--- src/rtl/mux_scan_ctrl_pkg.sv ---
// -----------------------------------------------------------------------------
// scan_ctrl_pkg
//
// Shared definitions for the mux scan sequencer:
//   - state_t      : sequencer states (IDLE, ENTER, SETTLE, SAMPLE, DONE)
//   - SCAN_WIDTH   : default number of mux channels
//   - SCAN_LOG_WIDTH : default select width (ceil(log2(SCAN_WIDTH)))
//   - SCAN_DWELL_W : default settle-counter width
// -----------------------------------------------------------------------------
package scan_ctrl_pkg;

  localparam int SCAN_WIDTH     = 32;
  localparam int SCAN_LOG_WIDTH = 5;
  localparam int SCAN_DWELL_W   = 8;

  typedef enum logic [2:0] {
    IDLE   = 3'd0,
    ENTER  = 3'd1,
    SETTLE = 3'd2,
    SAMPLE = 3'd3,
    DONE   = 3'd4
  } state_t;

endpackage

--- src/rtl/mux_scan_ctrl_bit_mux.sv ---
// -----------------------------------------------------------------------------
// scan_bit_mux
//
// WIDTH:1 single-bit multiplexer feeding the scan controller.
//
// Ports:
//   data [WIDTH]     : mux data inputs
//   sel  [LOG_WIDTH] : channel select (the controller keeps it <= WIDTH-1)
//   out  [1]         : data[sel]
// -----------------------------------------------------------------------------
module scan_bit_mux #(
  parameter int WIDTH     = 32,
  parameter int LOG_WIDTH = 5
) (
  input  logic [WIDTH-1:0]     data,
  input  logic [LOG_WIDTH-1:0] sel,
  output logic                 out
);

  assign out = data[sel];

endmodule

--- src/rtl/mux_scan_ctrl.sv ---
// -----------------------------------------------------------------------------
// mux_scan_ctrl
//
// Scan sequencer for a WIDTH:1 bit mux over the user I/O inputs. A start
// request latches dwell and mask, then walks the channels in order: masked
// channels are skipped in one cycle, unmasked channels get an ENTER cycle,
// dwell_q+1 SETTLE cycles and one SAMPLE cycle in which the selected bit is
// captured into the working frame. The completed frame is published on
// frame_o with a one-cycle frame_valid_o pulse. In continuous mode a new
// frame starts directly after the single DONE cycle.
//
// Ports:
//   wb_clk_i        in   clock
//   wb_rst_i        in   synchronous active-high reset
//   start_i         in   start scan (only honoured in IDLE)
//   stop_i          in   abort scan from any busy state (wins over all)
//   continuous_i    in   restart after each frame (sampled in DONE)
//   dwell_i         in   extra settle cycles per channel (latched per frame)
//   mask_i          in   1 = skip channel (latched per frame)
//   data_i          in   mux data inputs
//   sel_o           out  current mux select (registered)
//   busy_o          out  sequencer not in IDLE
//   frame_o         out  last completed frame
//   frame_valid_o   out  one-cycle pulse when frame_o updates
//   irq_clr_i       in   clears irq_o
//   irq_o           out  sticky frame-complete interrupt
//
// Build option:
//   SCAN_IRQ_EN     when defined, irq_o is a sticky flag set with every
//                   frame_valid_o pulse and cleared by irq_clr_i (set wins).
//                   When undefined, irq_o is tied low and irq_clr_i unused.
// -----------------------------------------------------------------------------
module mux_scan_ctrl
  import scan_ctrl_pkg::*;
#(
  parameter int WIDTH     = SCAN_WIDTH,
  parameter int LOG_WIDTH = SCAN_LOG_WIDTH,
  parameter int DWELL_W   = SCAN_DWELL_W
) (
  input  logic                 wb_clk_i,
  input  logic                 wb_rst_i,
  input  logic                 start_i,
  input  logic                 stop_i,
  input  logic                 continuous_i,
  input  logic [DWELL_W-1:0]   dwell_i,
  input  logic [WIDTH-1:0]     mask_i,
  input  logic [WIDTH-1:0]     data_i,
  output logic [LOG_WIDTH-1:0] sel_o,
  output logic                 busy_o,
  output logic [WIDTH-1:0]     frame_o,
  output logic                 frame_valid_o,
  input  logic                 irq_clr_i,
  output logic                 irq_o
);

  localparam logic [LOG_WIDTH-1:0] LAST_SEL = LOG_WIDTH'(WIDTH - 1);
  localparam logic [LOG_WIDTH-1:0] SEL_ONE  = LOG_WIDTH'(1);
  localparam logic [DWELL_W-1:0]   CNT_ONE  = DWELL_W'(1);

  state_t               state;
  logic [LOG_WIDTH-1:0] sel;
  logic [DWELL_W-1:0]   cnt;
  logic [DWELL_W-1:0]   dwell_q;
  logic [WIDTH-1:0]     mask_q;
  logic [WIDTH-1:0]     work;
  logic [WIDTH-1:0]     frame;
  logic                 frame_valid;

  logic                 sel_bit;
  logic                 sel_last;
  logic                 abort;
  logic                 frame_done;

  scan_bit_mux #(
    .WIDTH     (WIDTH),
    .LOG_WIDTH (LOG_WIDTH)
  ) u_bit_mux (
    .data (data_i),
    .sel  (sel),
    .out  (sel_bit)
  );

  // The select never advances past the last channel; reaching it ends the frame.
  assign sel_last   = (sel == LAST_SEL);
  // stop_i only matters once a scan is running; in IDLE it just blocks start_i.
  assign abort      = stop_i && (state != IDLE);
  // The DONE cycle publishes the frame unless it is being aborted.
  assign frame_done = (state == DONE) && !stop_i;

  always_ff @(posedge wb_clk_i) begin
    if (wb_rst_i) begin
      state       <= IDLE;
      sel         <= '0;
      cnt         <= '0;
      dwell_q     <= '0;
      mask_q      <= '0;
      work        <= '0;
      frame       <= '0;
      frame_valid <= 1'b0;
    end else begin
      frame_valid <= 1'b0;
      if (abort) begin
        // Partial frame is dropped; frame/frame_valid keep the last good frame.
        state <= IDLE;
        sel   <= '0;
        work  <= '0;
      end else begin
        case (state)
          IDLE: begin
            if (start_i && !stop_i) begin
              state   <= ENTER;
              sel     <= '0;
              dwell_q <= dwell_i;
              mask_q  <= mask_i;
              work    <= '0;
            end
          end

          ENTER: begin
            if (mask_q[sel]) begin
              // Skipped channel: one cycle, bit forced to zero.
              work[sel] <= 1'b0;
              if (sel_last) begin
                state <= DONE;
              end else begin
                sel <= sel + SEL_ONE;
              end
            end else begin
              cnt   <= dwell_q;
              state <= SETTLE;
            end
          end

          SETTLE: begin
            // Counts dwell_q down to zero, so the mux settles dwell_q+1 cycles.
            if (cnt == '0) begin
              state <= SAMPLE;
            end else begin
              cnt <= cnt - CNT_ONE;
            end
          end

          SAMPLE: begin
            work[sel] <= sel_bit;
            if (sel_last) begin
              state <= DONE;
            end else begin
              sel   <= sel + SEL_ONE;
              state <= ENTER;
            end
          end

          DONE: begin
            frame       <= work;
            frame_valid <= 1'b1;
            sel         <= '0;
            if (continuous_i) begin
              // Back-to-back frame: relatch configuration exactly as a start would.
              state   <= ENTER;
              dwell_q <= dwell_i;
              mask_q  <= mask_i;
              work    <= '0;
            end else begin
              state <= IDLE;
            end
          end

          default: begin
            state <= IDLE;
            sel   <= '0;
          end
        endcase
      end
    end
  end

  assign sel_o         = sel;
  assign busy_o        = (state != IDLE);
  assign frame_o       = frame;
  assign frame_valid_o = frame_valid;

`ifdef SCAN_IRQ_EN
  logic irq;

  // Set on the same edge that raises frame_valid_o; a coincident clear loses.
  always_ff @(posedge wb_clk_i) begin
    if (wb_rst_i) begin
      irq <= 1'b0;
    end else if (frame_done) begin
      irq <= 1'b1;
    end else if (irq_clr_i) begin
      irq <= 1'b0;
    end
  end

  assign irq_o = irq;
`else
  logic unused_irq;

  assign unused_irq = irq_clr_i ^ frame_done;
  assign irq_o      = 1'b0;
`endif

endmodule

--- config.mk ---
export PLATFORM = ihp-sg13g2
export DESIGN_NAME = mux_scan_ctrl
export DESIGN_NICKNAME = d
export VERILOG_FILES = /design/src/rtl/mux_scan_ctrl_pkg.sv /design/src/rtl/mux_scan_ctrl_bit_mux.sv /design/src/rtl/mux_scan_ctrl.sv
export SDC_FILE = /design/constraint.sdc
export NUM_CORES = 1
export LEC_CHECK = 0
export BUFFER_PORTS_ARGS = -buffer_cell sg13g2_buf_2
export CAP_MARGIN = 20
export CORE_MARGIN = 22
export CORE_UTILIZATION = 35
export DETAILED_ROUTE_END_ITERATION = 7
export PLACE_DENSITY_LB_ADDON = 0.3
export SYNTH_ARGS = -nofsm -noshare
export SYNTH_HDL_FRONTEND = slang
export SYNTH_SLANG_ARGS = --single-unit
--- constraint.sdc ---
create_clock -name wb_clk_i -period 3 [get_ports wb_clk_i]
set_input_delay 0.6 -clock wb_clk_i [delete_from_list [all_inputs] [get_ports wb_clk_i]]
set_output_delay 0.6 -clock wb_clk_i [all_outputs]
set_load 0.02 [all_outputs]
=== After elaboration in Yosys (flattened, before gate mapping) ===
Index checks and enable logic that the tools add are counted.

* Divide/modulo/power cells: 0
* Add/subtract/negate cells: 2
* Shifts and indexed selects: 0
* Eq/ne operators: 12
* Magnitude comparators: 2
* Reductions and logical operators: 17
* $mul: 0
* Bitwise gates (word level): 4
* Muxes and demuxes: 32

{| class="wikitable"
|+ Operators by type and width
! cell !! count
|-
| $mux W32 || 5
|-
| $pmux W32 S4 || 1
|-
| $pmux W32 S2 || 1
|-
| $and A32 B32 Y32 || 1
|-
| $bwmux W32 || 1
|-
| $mux W8 || 4
|-
| $not A32 Y32 || 1
|-
| $pmux W8 S2 || 2
|-
| $pmux W5 S4 || 1
|-
| $mux W3 || 5
|-
| $mux W5 || 3
|-
| $pmux W3 S5 || 1
|-
| $ne A2 B2 Y1 const B || 6
|-
| $reduce_and A4 Y1 || 3
|-
| $bmux W1 S5 || 2
|-
| $logic_not A8 Y1 || 1
|-
| $sub A8 B1 Y8 const B || 1
|-
| $eq A3 B2 Y1 const B || 2
|-
| $lt A5 B6 Y1 const B || 1
|-
| $reduce_and A3 Y1 || 2
|-
| $add A5 B1 Y5 const B || 1
|-
| $demux W1 S5 || 1
|-
| $eq A5 B5 Y1 const B || 1
|-
| $ge A5 B1 Y1 const B || 1
|-
| other kinds (13) || 21
|}

* Memory bits (writable): 0
* Register bits: 121
* Output and inout bits: 40
* Memories: 0
* ROM bits: 0
* Bits in latches: 0
* Bits of input ports: 78

=== Longest topological paths before layout ===
Gate-level depths: netlist of the first run.

* Depth after elaboration: 8
* Depth in mapped cells: 12
* Depth with buffers taken out: 7

=== Cells and area by module ===
Synthesis of the first run repeated with hierarchy kept, for this count alone.

* Cell total of the unflattened synthesis: 764
* Area, all modules: 12236.2 um2

{| class="wikitable"
|+ By module, submodules not included
! module !! cells an instance !! sequential area each (um2) !! times used !! area an instance (um2)
|-
| mux_scan_ctrl || 717 || 5927.6 || 1 || 11579.4
|-
| scan_bit_mux || 47 || 0.0 || 1 || 656.8
|}

=== Worst setup path after synthesis of the first run ===
No wires, ideal clock.

* Path kind: input -> register
* Start point: input port data_i[27]
* End point: register work[30]
* Arrival time: 1.651 ns
* Required time: 2.869 ns
* Stages: 8
* Setup time: 0.131 ns
* Path buffers: 1
* Slack: 1.217 ns
* Cell sequence: mux4_1 > nor2b_1 > a21o_1 > nor4_2 > nor3_2 > buf_8 > a22oi_1 > a221oi_1

* Word-level cells in the longest chain between the ends: 4

{| class="wikitable"
|+ RTL lines
! what !! RTL line !! source
|-
| from (decl) || mux_scan_ctrl.sv:47 || <nowiki>input logic [WIDTH-1:0] data_i,</nowiki>
|-
| $bmux W1 S5 || mux_scan_ctrl_bit_mux.sv:20 || <nowiki>assign out = data[sel];</nowiki>
|-
| $mux W1 (implied by the code) || mux_scan_ctrl_bit_mux.sv:20 ||
|-
| $bwmux W32 || mux_scan_ctrl.sv:144 || <nowiki>work[sel] <= sel_bit;</nowiki>
|-
| $pmux W32 S4 || mux_scan_ctrl.sv:108 || <nowiki>case (state)</nowiki>
|-
| to (signal, indexed assignment) || mux_scan_ctrl.sv:144 ||
|-
| to (decl) || mux_scan_ctrl.sv:65 || <nowiki>logic [WIDTH-1:0] work;</nowiki>
|}

Every way passes these cells. The select of a mux whose other input is x is not followed.
A chain may end at the register's enable or synchronous reset.

=== Worst setup path after layout of the first run ===
* Start point: register sel[1] (netlist: sel_o[1])
* End point: register work[20]

* Word-level cells in the longest chain between the ends: 8

{| class="wikitable"
|+ RTL lines
! what !! RTL line !! source
|-
| from (decl) || mux_scan_ctrl.sv:61 || <nowiki>logic [LOG_WIDTH-1:0] sel;</nowiki>
|-
| from (signal assigned) || mux_scan_ctrl.sv:126 || <nowiki>sel <= sel + SEL_ONE;</nowiki>
|-
| from (signal assigned) || mux_scan_ctrl.sv:148 || <nowiki>sel <= sel + SEL_ONE;</nowiki>
|-
| $lt A5 B6 Y1 (implied by the code) or $ge A5 B1 Y1 (tied branches) || mux_scan_ctrl.sv:122, mux_scan_ctrl.sv:144 ||
|-
| $logic_and A1 B1 Y1 (implied by the code) || mux_scan_ctrl.sv:122, mux_scan_ctrl.sv:144 ||
|-
| $mux W1 (implied by the code) || mux_scan_ctrl.sv:122, mux_scan_ctrl.sv:144 ||
|-
| $demux W1 S5 || mux_scan_ctrl.sv:122, mux_scan_ctrl.sv:144 ||
|-
| $not A32 Y32 (no line) || -- ||
|-
| $and A32 B32 Y32 (no line) || -- ||
|-
| $mux W32 || mux_scan_ctrl.sv:120 || <nowiki>if (mask_q[sel]) begin</nowiki>
|-
| $pmux W32 S4 || mux_scan_ctrl.sv:108 ||
|}

Several ways; a longest one is shown, not always the timed one. The select of a mux whose other input is x is not followed.

==> out/metrics.cfg, run 1 <==
[yosys]
synth_xor_area_share_pct=0
yosysSeqAreaShare_pct=48.3
ys_warn_count=1
ys.flop_type=dfrbpq_1
synth_simple_gate_area_share_pct=21.9
synth_comb_area_leader=simple AND/OR/NAND/NOR gates
synthMuxAreaShare_pct=5.10
netlist_instances=784
synth_compound_area_share_pct=16.3
avgSynthCellArea_um2=15.7
syn_area_mm2=0.0123
ys_ff_latch=121
synth_cell_types=37

[detailed_routing]
wl_mm=25.7
wl_per_cell_um=23.7
dr_total_vias=5940
drc=0
ant_nets=0
wl_metal2_mm=14.1
via_per_inst=5.48
drt_iter0_drc=256
wl_metal4_um=533
firstDrtPassIters=4
metal3_length_mm=11.0

[worst_setup_path]
path_depth=11
r2r_end=work[20]$_SDFFE_PP0P_
cp_data_arrival_time_ns=2.52
crit_top_cell=buf_1
worst_path_max_delay_cell=nor4_2
required_ns=3.23
r2r-start=sel_o[1]$_SDFFE_PP0P_
crit_family=buffers and inverters
path_class=reg -> reg
end_kind=register
r2r_slack_ns=0.71
startpoint_type=register
crit_chain=buf_1 -> buf_1 -> mux4_1 -> nor2b_1 -> a21o_1 -> nor4_2 -> nor4_2 -> buf_1 -> buf_1 -> a22oi_1 -> a221oi_1
cp_num_buf_inv=4
slowest_delay_ns=0.35
path_max_fanout=7
reg2reg_depth=11

[job]
maxCapViolations=0

[timing]
finClkSkew_ns=0.00648
rsz0062_at_grt=no
worst_slew_pin_slew_ns=0.535
min_period_ns=2.29
setup_viol_count_final=0
finalHoldViolCount=0
timing.fmax_mhz=436
timing.final.crit_share_pct=76.5
fin_ws_ns=0.706
drv_fanout=1
final_max_slew_viol_count=0
worst_hold_slack_ns=0.291
finalSetupTns_ns=0
timing.slew.headroom_pct=78.7

[die]
io_pins=118
core_mm2=0.0347
die_h_um=231
start_util_pct=35.4
dieArea_mm2=0.0535
n_tap_cell=0
fp.dieW_um=231
rows=49

[clock_network]
cts_made_buffers=49
clockBufferDepth=3
cts_setup_buffers=0
cts_tree=done
clock-sinks=121
clk_pin_slew_ns=0.02
worstSkewPairLatency_ns=0.37
hold_buffers=0
htree_levels=5
cts_root_buffer=buf_8
postCtsResizedCells=0

[layout]
final_common_cell=nand2_1
layout.cells.most_common_list=221 x nand2_1, 121 x dfrbpq_1, 121 x tiehi
syn2layout_area_growth_pct=26.5
drive_gt1_share_pct=16.1
diodes=0
nets=1157
fin_cells=1084

[global_route]
antenna_found_initial=0
grt_pass1_vias=6177
grt_overflow=0
grt_max_degree=17
grt_usage_pct=6.40
grt_pass1_wl_mm=40.2

[pwr]
p_per_area_mw_per_mm2=302
leakage_nw=1260
vdd_drop_max_mv=16.9
finalPower_w=0.00470

[run_status]
status=complete, but fails checks
violations=fanout limit

[worst_hold_path]
min_path_type=reg -> reg
whs_endpoint=frame_o[16]$_SDFFE_PP0P_
hold_start=work[16]$_SDFFE_PP0P_
worstHoldPathCells=2

[place]
placedCellCount=1028
portBuffers=115
hpwl_mm=20.0
gp_congestion=0.525
pre_cts_slack_ns=0.681

-- metrics by stage --
| step | cell area [µm²] | utilization, % |
|---|---|---|
| after CTS | 15500 | 44.8 |
| after floorplan | 13200 | - |
| after global routing | 15500 | 44.8 |
| after global placement | 14000 | 40.4 |
| final | 15500 | 44.8 |
| after detailed placement | 14000 | 40.4 |
-- cells in the mapped netlist (all sizes together), types with 5 or more instances --
library cell,number,share of area (%)
inv,43,1.9
nor2,14,0.86
mux2,24,3.5
nand4,12,1.1
a22oi,27,2.4
and2,14,1.0
nand2b,6,0.44
nor3,10,0.92
nor2b,10,0.77
a221oi,32,3.8
dfrbpq,121,48
a21o,10,1.0
nand2,222,13
a21oi,93,6.9
o21ai,29,2.1
buf,72,6.4
mux4,5,1.6
nand3,16,1.2
-- registers in the layout (all words and copies together) (netlist names) --
name / count
frame_o: 32
mask_q: 32
work: 32
cnt: 8
dwell_q: 8
sel_o: 5
state: 3
frame_valid_o: 1
-- report_power, final --
group,switching [W],total [W],internal (W)
clock network,0.000618,0.00220,0.00158
logic,0.000157,0.000250,0.0000927
registers,0.0000137,0.00225,0.00223
total,0.000789,0.00470,0.00391
-- worst max path at each step --
stage | slack [ns] | to | from
floorplan | 1.22 | work[30]$_SDFFE_PP0P_ | data_i[27]
global placement | 0.71 | work[17]$_SDFFE_PP0P_ | sel_o[1]$_SDFFE_PP0P_
detailed placement | 0.68 | work[21]$_SDFFE_PP0P_ | sel_o[1]$_SDFFE_PP0P_
CTS | 0.66 | work[21]$_SDFFE_PP0P_ | sel_o[1]$_SDFFE_PP0P_
global route | 0.51 | work[20]$_SDFFE_PP0P_ | sel_o[1]$_SDFFE_PP0P_
finish | 0.71 | work[20]$_SDFFE_PP0P_ | sel_o[1]$_SDFFE_PP0P_
-- worst reg2reg max path, stage delays in order (launching register included) --
cell,delay (ns)
dfrbpq_1,0.22
buf_1,0.18
buf_1,0.24
mux4_1,0.29
nor2b_1,0.08
a21o_1,0.12
nor4_2,0.35
nor4_2,0.17
buf_1,0.17
buf_1,0.15
a22oi_1,0.12
a221oi_1,0.09
-- per-layer routing --
layer	GRT usage, %	part of all wire (%)
Metal3	9.96	43
Metal4	0.0489	2.1
Metal5	0	0.074
Metal2	16.3	55
-- cell families (layout without fill, tap and decap cells) --
logic type / count (synthesis) / in the layout
multiplexers: 29 / 29
AO/OA/AOI/OAI: 191 / 191
flip-flops: 121 / 121
AND/OR/NAND/NOR: 326 / 326
buffers and inverters: 115 / 295
other: 2 / 122
-- final cells by class --
cell class,count,area [µm²]
Fill cell,2184,19100
Sequential cell,121,5930
Multi-Input combinational cell,546,5310
Timing Repair Buffer,196,1630
Clock buffer,49,1500
Tie cell,122,885
Inverter,43,236
Clock inverter,7,38.1
(Power assumes the default switching activity.)
==> run 2: changes to the inputs <==
--- a/config.mk
+++ b/config.mk
@@ -5,6 +5,7 @@
 export SDC_FILE = /design/constraint.sdc
 export NUM_CORES = 1
 export LEC_CHECK = 0
+export ABC_AREA = 1
 export BUFFER_PORTS_ARGS = -buffer_cell sg13g2_buf_2
 export CAP_MARGIN = 20
 export CORE_MARGIN = 22
==> constraint.sdc (replaced) <==
create_clock -name wb_clk_i -period 1.8 [get_ports wb_clk_i]
set_input_delay 0.36 -clock wb_clk_i [delete_from_list [all_inputs] [get_ports wb_clk_i]]
set_output_delay 0.36 -clock wb_clk_i [all_outputs]
set_load 0.02 [all_outputs]
==> out/metrics.cfg, run 2 <==
[run_status]
status=complete, but fails checks
violations=fanout limit

[timing]
setup_viol_count_final=0
final_max_slew_viol_count=0
timing.slew.headroom_pct=79.8
finalSetupTns_ns=0
min_period_ns=1.59
timing.fmax_mhz=631
timing.final.crit_share_pct=88.1
finClkSkew_ns=0.00615
worst_slew_pin_slew_ns=0.506
rsz0062_at_grt=no
drv_fanout=1
finalHoldViolCount=0

[yosys]
avgSynthCellArea_um2=13.8
ys_warn_count=1
synth_top_cell_by_area=dfrbpq_1
synth_commonest_cells=162 x nor2_1, 121 x dfrbpq_1, 118 x nand2_1
syn_area_mm2=0.0125
ys_ff_latch=121
synth_top_area_share_pct=47.5
netlist_top_cells_area=dfrbpq_1 48%, nor2_1 9.4%, o21ai_1 8.3%, nand2_1 6.9%, a21oi_1 6.4%
ys.flop_type=dfrbpq_1
synth_cell_types=27
netlist_instances=906
yosysSeqAreaShare_pct=47.5
synth.most_common_cell=nor2_1

[pwr]
p_per_area_mw_per_mm2=685
vdd_drop_max_mv=13.8
leakage_nw=1240
finalPower_w=0.0111

[global_route]
busiest_layer=Metal2
grt_usage_pct=6.51
grt_max_degree=17
grt_use_metal3_pct=11.1
grt_pass1_vias=6551
grt_pass1_wl_mm=41.2
grt_overflow=0
antenna_found_initial=0
grtUsagemetal4_pct=0
grt_use_metal2_pct=15.5

[worst_setup_path]
path_class=reg -> reg
crit_family=simple AND/OR/NAND/NOR gates
crit_top_cell=nand2_1
slowest_delay_ns=0.22
required_ns=2.04
cp_num_buf_inv=3
worst_path_max_delay_cell=dfrbpq_2
end_kind=register
crit_chain=inv_2 -> nand2_2 -> buf_1 -> nor2_1 -> nor2_1 -> nand2_1 -> nand2_1 -> nand2_1 -> nor2_1 -> nand2_1 -> nand2_1 -> nand3_1 -> buf_1 -> nand2_1 -> nand2_1 -> nor2b_1
startpoint_type=register
path_max_fanout=8
cp_data_arrival_time_ns=1.83

[die]
fp.dieW_um=233
n_tap_cell=0
rows=49
die_h_um=233
start_util_pct=35.7
dieArea_mm2=0.0542
core_mm2=0.0349
io_pins=118

[place]
place_area_mm2=0.0147
portBuffers=115
hpwl_mm=20.5
placedCellCount=1190
gp_congestion=0.550

[layout]
final_common_cell=nor2_1
fin_cells=1252
fin_util_pct=46.5
layout.cells.most_common_list=162 x nor2_1, 135 x buf_2, 121 x tiehi
nFillCells=2168
drive_gt1_share_pct=17.3
fin_area_mm2=0.0163
syn2layout_area_growth_pct=30.4
diodes=0
nets=1325

[clock_network]
cts_made_buffers=49
clock-sinks=121
clk_pin_slew_ns=0.03
clockBufferDepth=3
cts_root_buffer=buf_8
worstSkewPairLatency_ns=0.37
htree_levels=5
cts_tree=done

[detailed_routing]
wl_metal2_mm=13.7
firstDrtPassIters=4
wl_mm=26.0
ant_nets=0
drt_iter0_drc=234
drc=0
wl_per_cell_um=20.8
dr_total_vias=6282
metal3_length_mm=12.0
via_per_inst=5.02
wl_metal4_um=376

[job]
maxCapViolations=0

[worst_hold_path]
min_path_type=in -> reg

## run 2: cell types whose count changed in the layout (fill, tap and decap cells not counted), sizes merged, moves of 28 or more
cell    previous run  this run
buf              245       276
o21ai             29       114
inv               50       114
nor2              14       165
nand2            222       124
nand3b             4        32
nand3             16        44
a221oi            32         0
## run 2: worst reg2reg max path, stage delays in order, from the launching register on
cell and delay, ns:
dfrbpq_2 0.22, inv_2 0.07, nand2_2 0.07, buf_1 0.11
nor2_1 0.04, nor2_1 0.06, nand2_1 0.07, nand2_1 0.04
nand2_1 0.05, nor2_1 0.10, nand2_1 0.09, nand2_1 0.12
nand3_1 0.09, buf_1 0.16, nand2_1 0.07, nand2_1 0.05
nor2b_1 0.06
## run 2: power breakdown
group | switching, W | internal [W]
logic | 0.00175 | 0.00108
registers | 0.000189 | 0.00444
clock network | 0.00103 | 0.00264
total | 0.00297 | 0.00816
## run 2: routing by layer
layer,share of wire (%),up-vias
Metal5,0,-
Metal4,1.4,0
Metal3,46,68
Metal2,53,2606
Metal1,-,3608
## run 2: worst paths after layout
path                       startpoint                  endpoint  slack [ns]  cells past startpoint
max             sel_o[0]$_SDFFE_PP0P_       cnt[7]$_SDFFE_PP0P_        0.21                     16
min                          wb_rst_i  frame_valid_o$_SDFF_PP0_        0.13                      2
max reg2reg     sel_o[0]$_SDFFE_PP0P_       cnt[7]$_SDFFE_PP0P_        0.21                     16
min reg2reg  frame_o[10]$_SDFFE_PP0P_  frame_o[10]$_SDFFE_PP0P_        0.28                      2
## run 2: final cells by class
class,instances,area (µm²),area share [%]
tie cells,122,885,5.44
repair buffers,227,1990,12.2
clock inverters,7,38.1,0.234
clock buffers,49,1500,9.25
flip-flops and latches,121,5930,36.5
multi-input cells,619,5310,32.6
inverters,107,606,3.73
## run 2: cells by family after synthesis
logic type / count (synthesis) / share of synthesized area, %
AOI/OAI and AO/OA: 217 / 16.0
buffers and inverters: 164 / 9.88
other: 2 / 0.116
DFF: 121 / 47.5
and+or+nand+nor: 402 / 26.5
## run 2: metrics by stage
step	hold slack, ns	setup WS, ns
4_1_cts	0.0908	0.0658
2_1_floorplan	0.264	0.396
3_3_place_gp	0.274	0.0678
5_1_grt	0.0949	0.0127
3_5_place_dp	0.277	0.0532
6_report	0.129	0.214
## run 2: repair_timing
action | CTS | global route
setup endpoints to repair | 0 | 38
resized for setup | 0 | 6
hold buffers | 0 | 0
setup buffers | 0 | 6
==> run 3: changes to the inputs <==
--- a/config.mk
+++ b/config.mk
@@ -14,4 +14,5 @@
 export PLACE_DENSITY_LB_ADDON = 0.3
 export SYNTH_ARGS = -nofsm -noshare
 export SYNTH_HDL_FRONTEND = slang
+export SYNTH_HIERARCHICAL = 1
 export SYNTH_SLANG_ARGS = --single-unit
==> out/metrics.cfg, run 3 <==
[pwr]
leakage_nw=1240
finalPower_w=0.0120
comb_power_share_pct=29.8
clkPwrFrac_pct=30.7
p_seq_share_pct=39.5
vdd_drop_max_mv=17.8
switchingPower_w=0.00350
internal-power_w=0.00848
switching_share_pct=29.2
p_per_area_mw_per_mm2=732

[worst_setup_path]
end_kind=register
required_ns=2.04
r2r_slack_ns=0.18
path_max_fanout=8
path_class=reg -> reg
crit_family=simple AND/OR/NAND/NOR gates
cp_num_buf_inv=5
reg2reg_depth=16
startpoint_type=register
endpoint=work[4]$_SDFFE_PP0P_
r2r-start=sel_o[0]$_SDFFE_PP0P_
r2r_end=work[4]$_SDFFE_PP0P_
cp_data_arrival_time_ns=1.86
path_depth=16
worst_path_max_delay_cell=dfrbpq_2
critPathLaunch=sel_o[0]$_SDFFE_PP0P_
slowest_delay_ns=0.21
crit_chain=buf_2 -> nand2_2 -> buf_4 -> nor2_1 -> nor2_1 -> nand2_1 -> nand2_1 -> nand2_1 -> nor2_2 -> nand3_1 -> nand2_2 -> buf_8 -> inv_4 -> buf_1 -> nor2_1 -> nor3_2

[yosys]
netlist_top_cells_area=dfrbpq_1 47%, o21ai_1 9.0%, nand2_1 7.6%, a21oi_1 7.4%, nor2_1 7.2%
ys_warn_count=4
synth_top_area_share_pct=47.2
netlist_instances=917
ys_ff_latch=121
ys.flop_type=dfrbpq_1
synth_cell_types=27
synth.most_common_cell=nand2_1
synth_top_cell_by_area=dfrbpq_1
yosysSeqAreaShare_pct=47.2
avgSynthCellArea_um2=13.7
syn_area_mm2=0.0126
synth_commonest_cells=132 x nand2_1, 124 x nor2_1, 124 x o21ai_1

[die]
dieArea_mm2=0.0545
io_pins=118
n_tap_cell=0
rows=49
die_h_um=233
fp.dieW_um=233
core_mm2=0.0350
start_util_pct=35.8

[global_route]
grt_pass1_vias=6562
grt_usage_pct=6.43
grt_pass1_wl_mm=40.9
grt_overflow=0
antenna_found_initial=0
grt_max_degree=17

[detailed_routing]
drt_iter0_drc=252
wl_per_cell_um=20.7
wl_mm=26.2
via_per_inst=5.08
drc=0
dr_total_vias=6417
ant_nets=0
firstDrtPassIters=4

[worst_hold_path]
min_path_type=in -> reg

[clock_network]
htree_levels=5
clockBufferDepth=3
cts_tree=done
cts_made_buffers=49
worstSkewPairLatency_ns=0.37
clock-sinks=121
cts_root_buffer=buf_8
clk_pin_slew_ns=0.02

[layout]
nets=1337
fin_util_pct=46.7
drive_gt1_share_pct=18.1
final_common_cell=nand2_1
diodes=0
syn2layout_area_growth_pct=30.3
layout.cells.most_common_list=132 x nand2_1, 127 x buf_2, 124 x nor2_1, 124 x inv_1, 124 x o21ai_1
nFillCells=2193
fin_cells=1264

[timing]
timing.fmax_mhz=616
rsz0062_at_grt=no
finalSetupTns_ns=0
timing.slew.headroom_pct=87.4
setup_viol_count_final=0
timing.final.crit_share_pct=90.2
min_period_ns=1.62
final_max_slew_viol_count=0
finClkSkew_ns=0.00605
worst_slew_pin_slew_ns=0.316
drv_fanout=1
finalHoldViolCount=0

[run_status]
status=complete, but fails checks
violations=fanout limit

[job]
maxCapViolations=0

[place]
hpwl_mm=20.4
placedCellCount=1200
portBuffers=115
gp_congestion=0.537

run 3: cell count changes after synthesis, sizes merged, moves of 2 or more:
| cell | before | now |
|---|---|---|
| nand2b | 2 | 14 |
| buf | 57 | 55 |
| inv | 107 | 126 |
| nor2 | 165 | 128 |
| a22oi | 15 | 1 |
| nand3 | 44 | 47 |
| nor3 | 11 | 31 |
| nand3b | 32 | 6 |
| o21ai | 114 | 124 |
| nor2b | 13 | 10 |
| a21oi | 88 | 103 |
| nand2 | 124 | 140 |
run 3: worst min path at each step:
stage	from	end	slack, ns	cells after the start
global route	wb_rst_i	frame_valid_o$_SDFF_PP0_	0.10	2
global placement	mask_q[1]$_SDFFE_PP0P_	mask_q[1]$_SDFFE_PP0P_	0.28	2
floorplan	mask_q[1]$_SDFFE_PP0P_	mask_q[1]$_SDFFE_PP0P_	0.26	2
finish	wb_rst_i	frame_valid_o$_SDFF_PP0_	0.12	2
detailed placement	frame_o[19]$_SDFFE_PP0P_	frame_o[19]$_SDFFE_PP0P_	0.28	2
CTS	wb_rst_i	frame_valid_o$_SDFF_PP0_	0.1	2
run 3: per-layer routing:
metal / vias to the layer above / wire, µm / track usage, %
Metal1: 3622 / - / -
Metal2: 2692 / 14200 / 15.8
Metal4: 0 / 627 / 0.0403
Metal3: 103 / 11400 / 10.4
Metal5: - / 0 / 0
run 3: logic make-up (layout without fill, tap and decap cells):
logic type             count (synthesis)  in the layout  share of synthesized area [%]
AO/OA/AOI/OAI                        228            228                           16.5
buffers and inverters                181            408                           10.7
flip-flops                           121            121                           47.2
other                                  2            122                          0.116
AND/OR/NAND/NOR                      385            385                           25.5
run 3: per-stage QoR:
| step | hold WS [ns] | setup WS (ns) | instance area, µm² |
|---|---|---|---|
| global placement | 0.276 | 0.0595 | 14700 |
| CTS | 0.0984 | 0.0565 | 16200 |
| global route | 0.100 | 0.00376 | 16400 |
| detailed placement | 0.279 | 0.0637 | 14700 |
| floorplan | 0.264 | 0.147 | 13400 |
| finish | 0.123 | 0.177 | 16400 |
run 3: worst register-to-register path: stages (launching register included):
cell and delay, ns:
dfrbpq_2 0.21, buf_2 0.10, nand2_2 0.04, buf_4 0.12, nor2_1 0.04, nor2_1 0.07
nand2_1 0.10, nand2_1 0.05, nand2_1 0.06, nor2_2 0.07, nand3_1 0.15, nand2_2 0.07
buf_8 0.09, inv_4 0.05, buf_1 0.13, nor2_1 0.09, nor3_2 0.04
run 3: what timing repair did:
| item | CTS | global route |
|---|---|---|
| hold buffers | 0 | 0 |
| setup buffers | 0 | 8 |
| resized for setup | 0 | 9 |
| endpoints found under the setup margin | 0 | 38 |
run 3: power by group through the flow:
stage	logic (W)	clock network, W	registers (W)
finish	0.00357	0.00368	0.00473
global route	0.00406	0.00386	0.00477
CTS	0.00349	0.00372	0.00474
detailed placement	0.00347	0	0.00476
global placement	0.00341	0	0.00475
floorplan	0.00274	0	0.00473
run 3: layout make-up:
class	count	area, µm²	share of cell area, %
multi-input cells	613	5290	32.3
inverters	126	720	4.40
clock buffers	49	1500	9.19
tie cells	122	885	5.41
flip-flops and latches	121	5930	36.3
clock inverters	7	38.1	0.233
repair buffers	226	2000	12.2
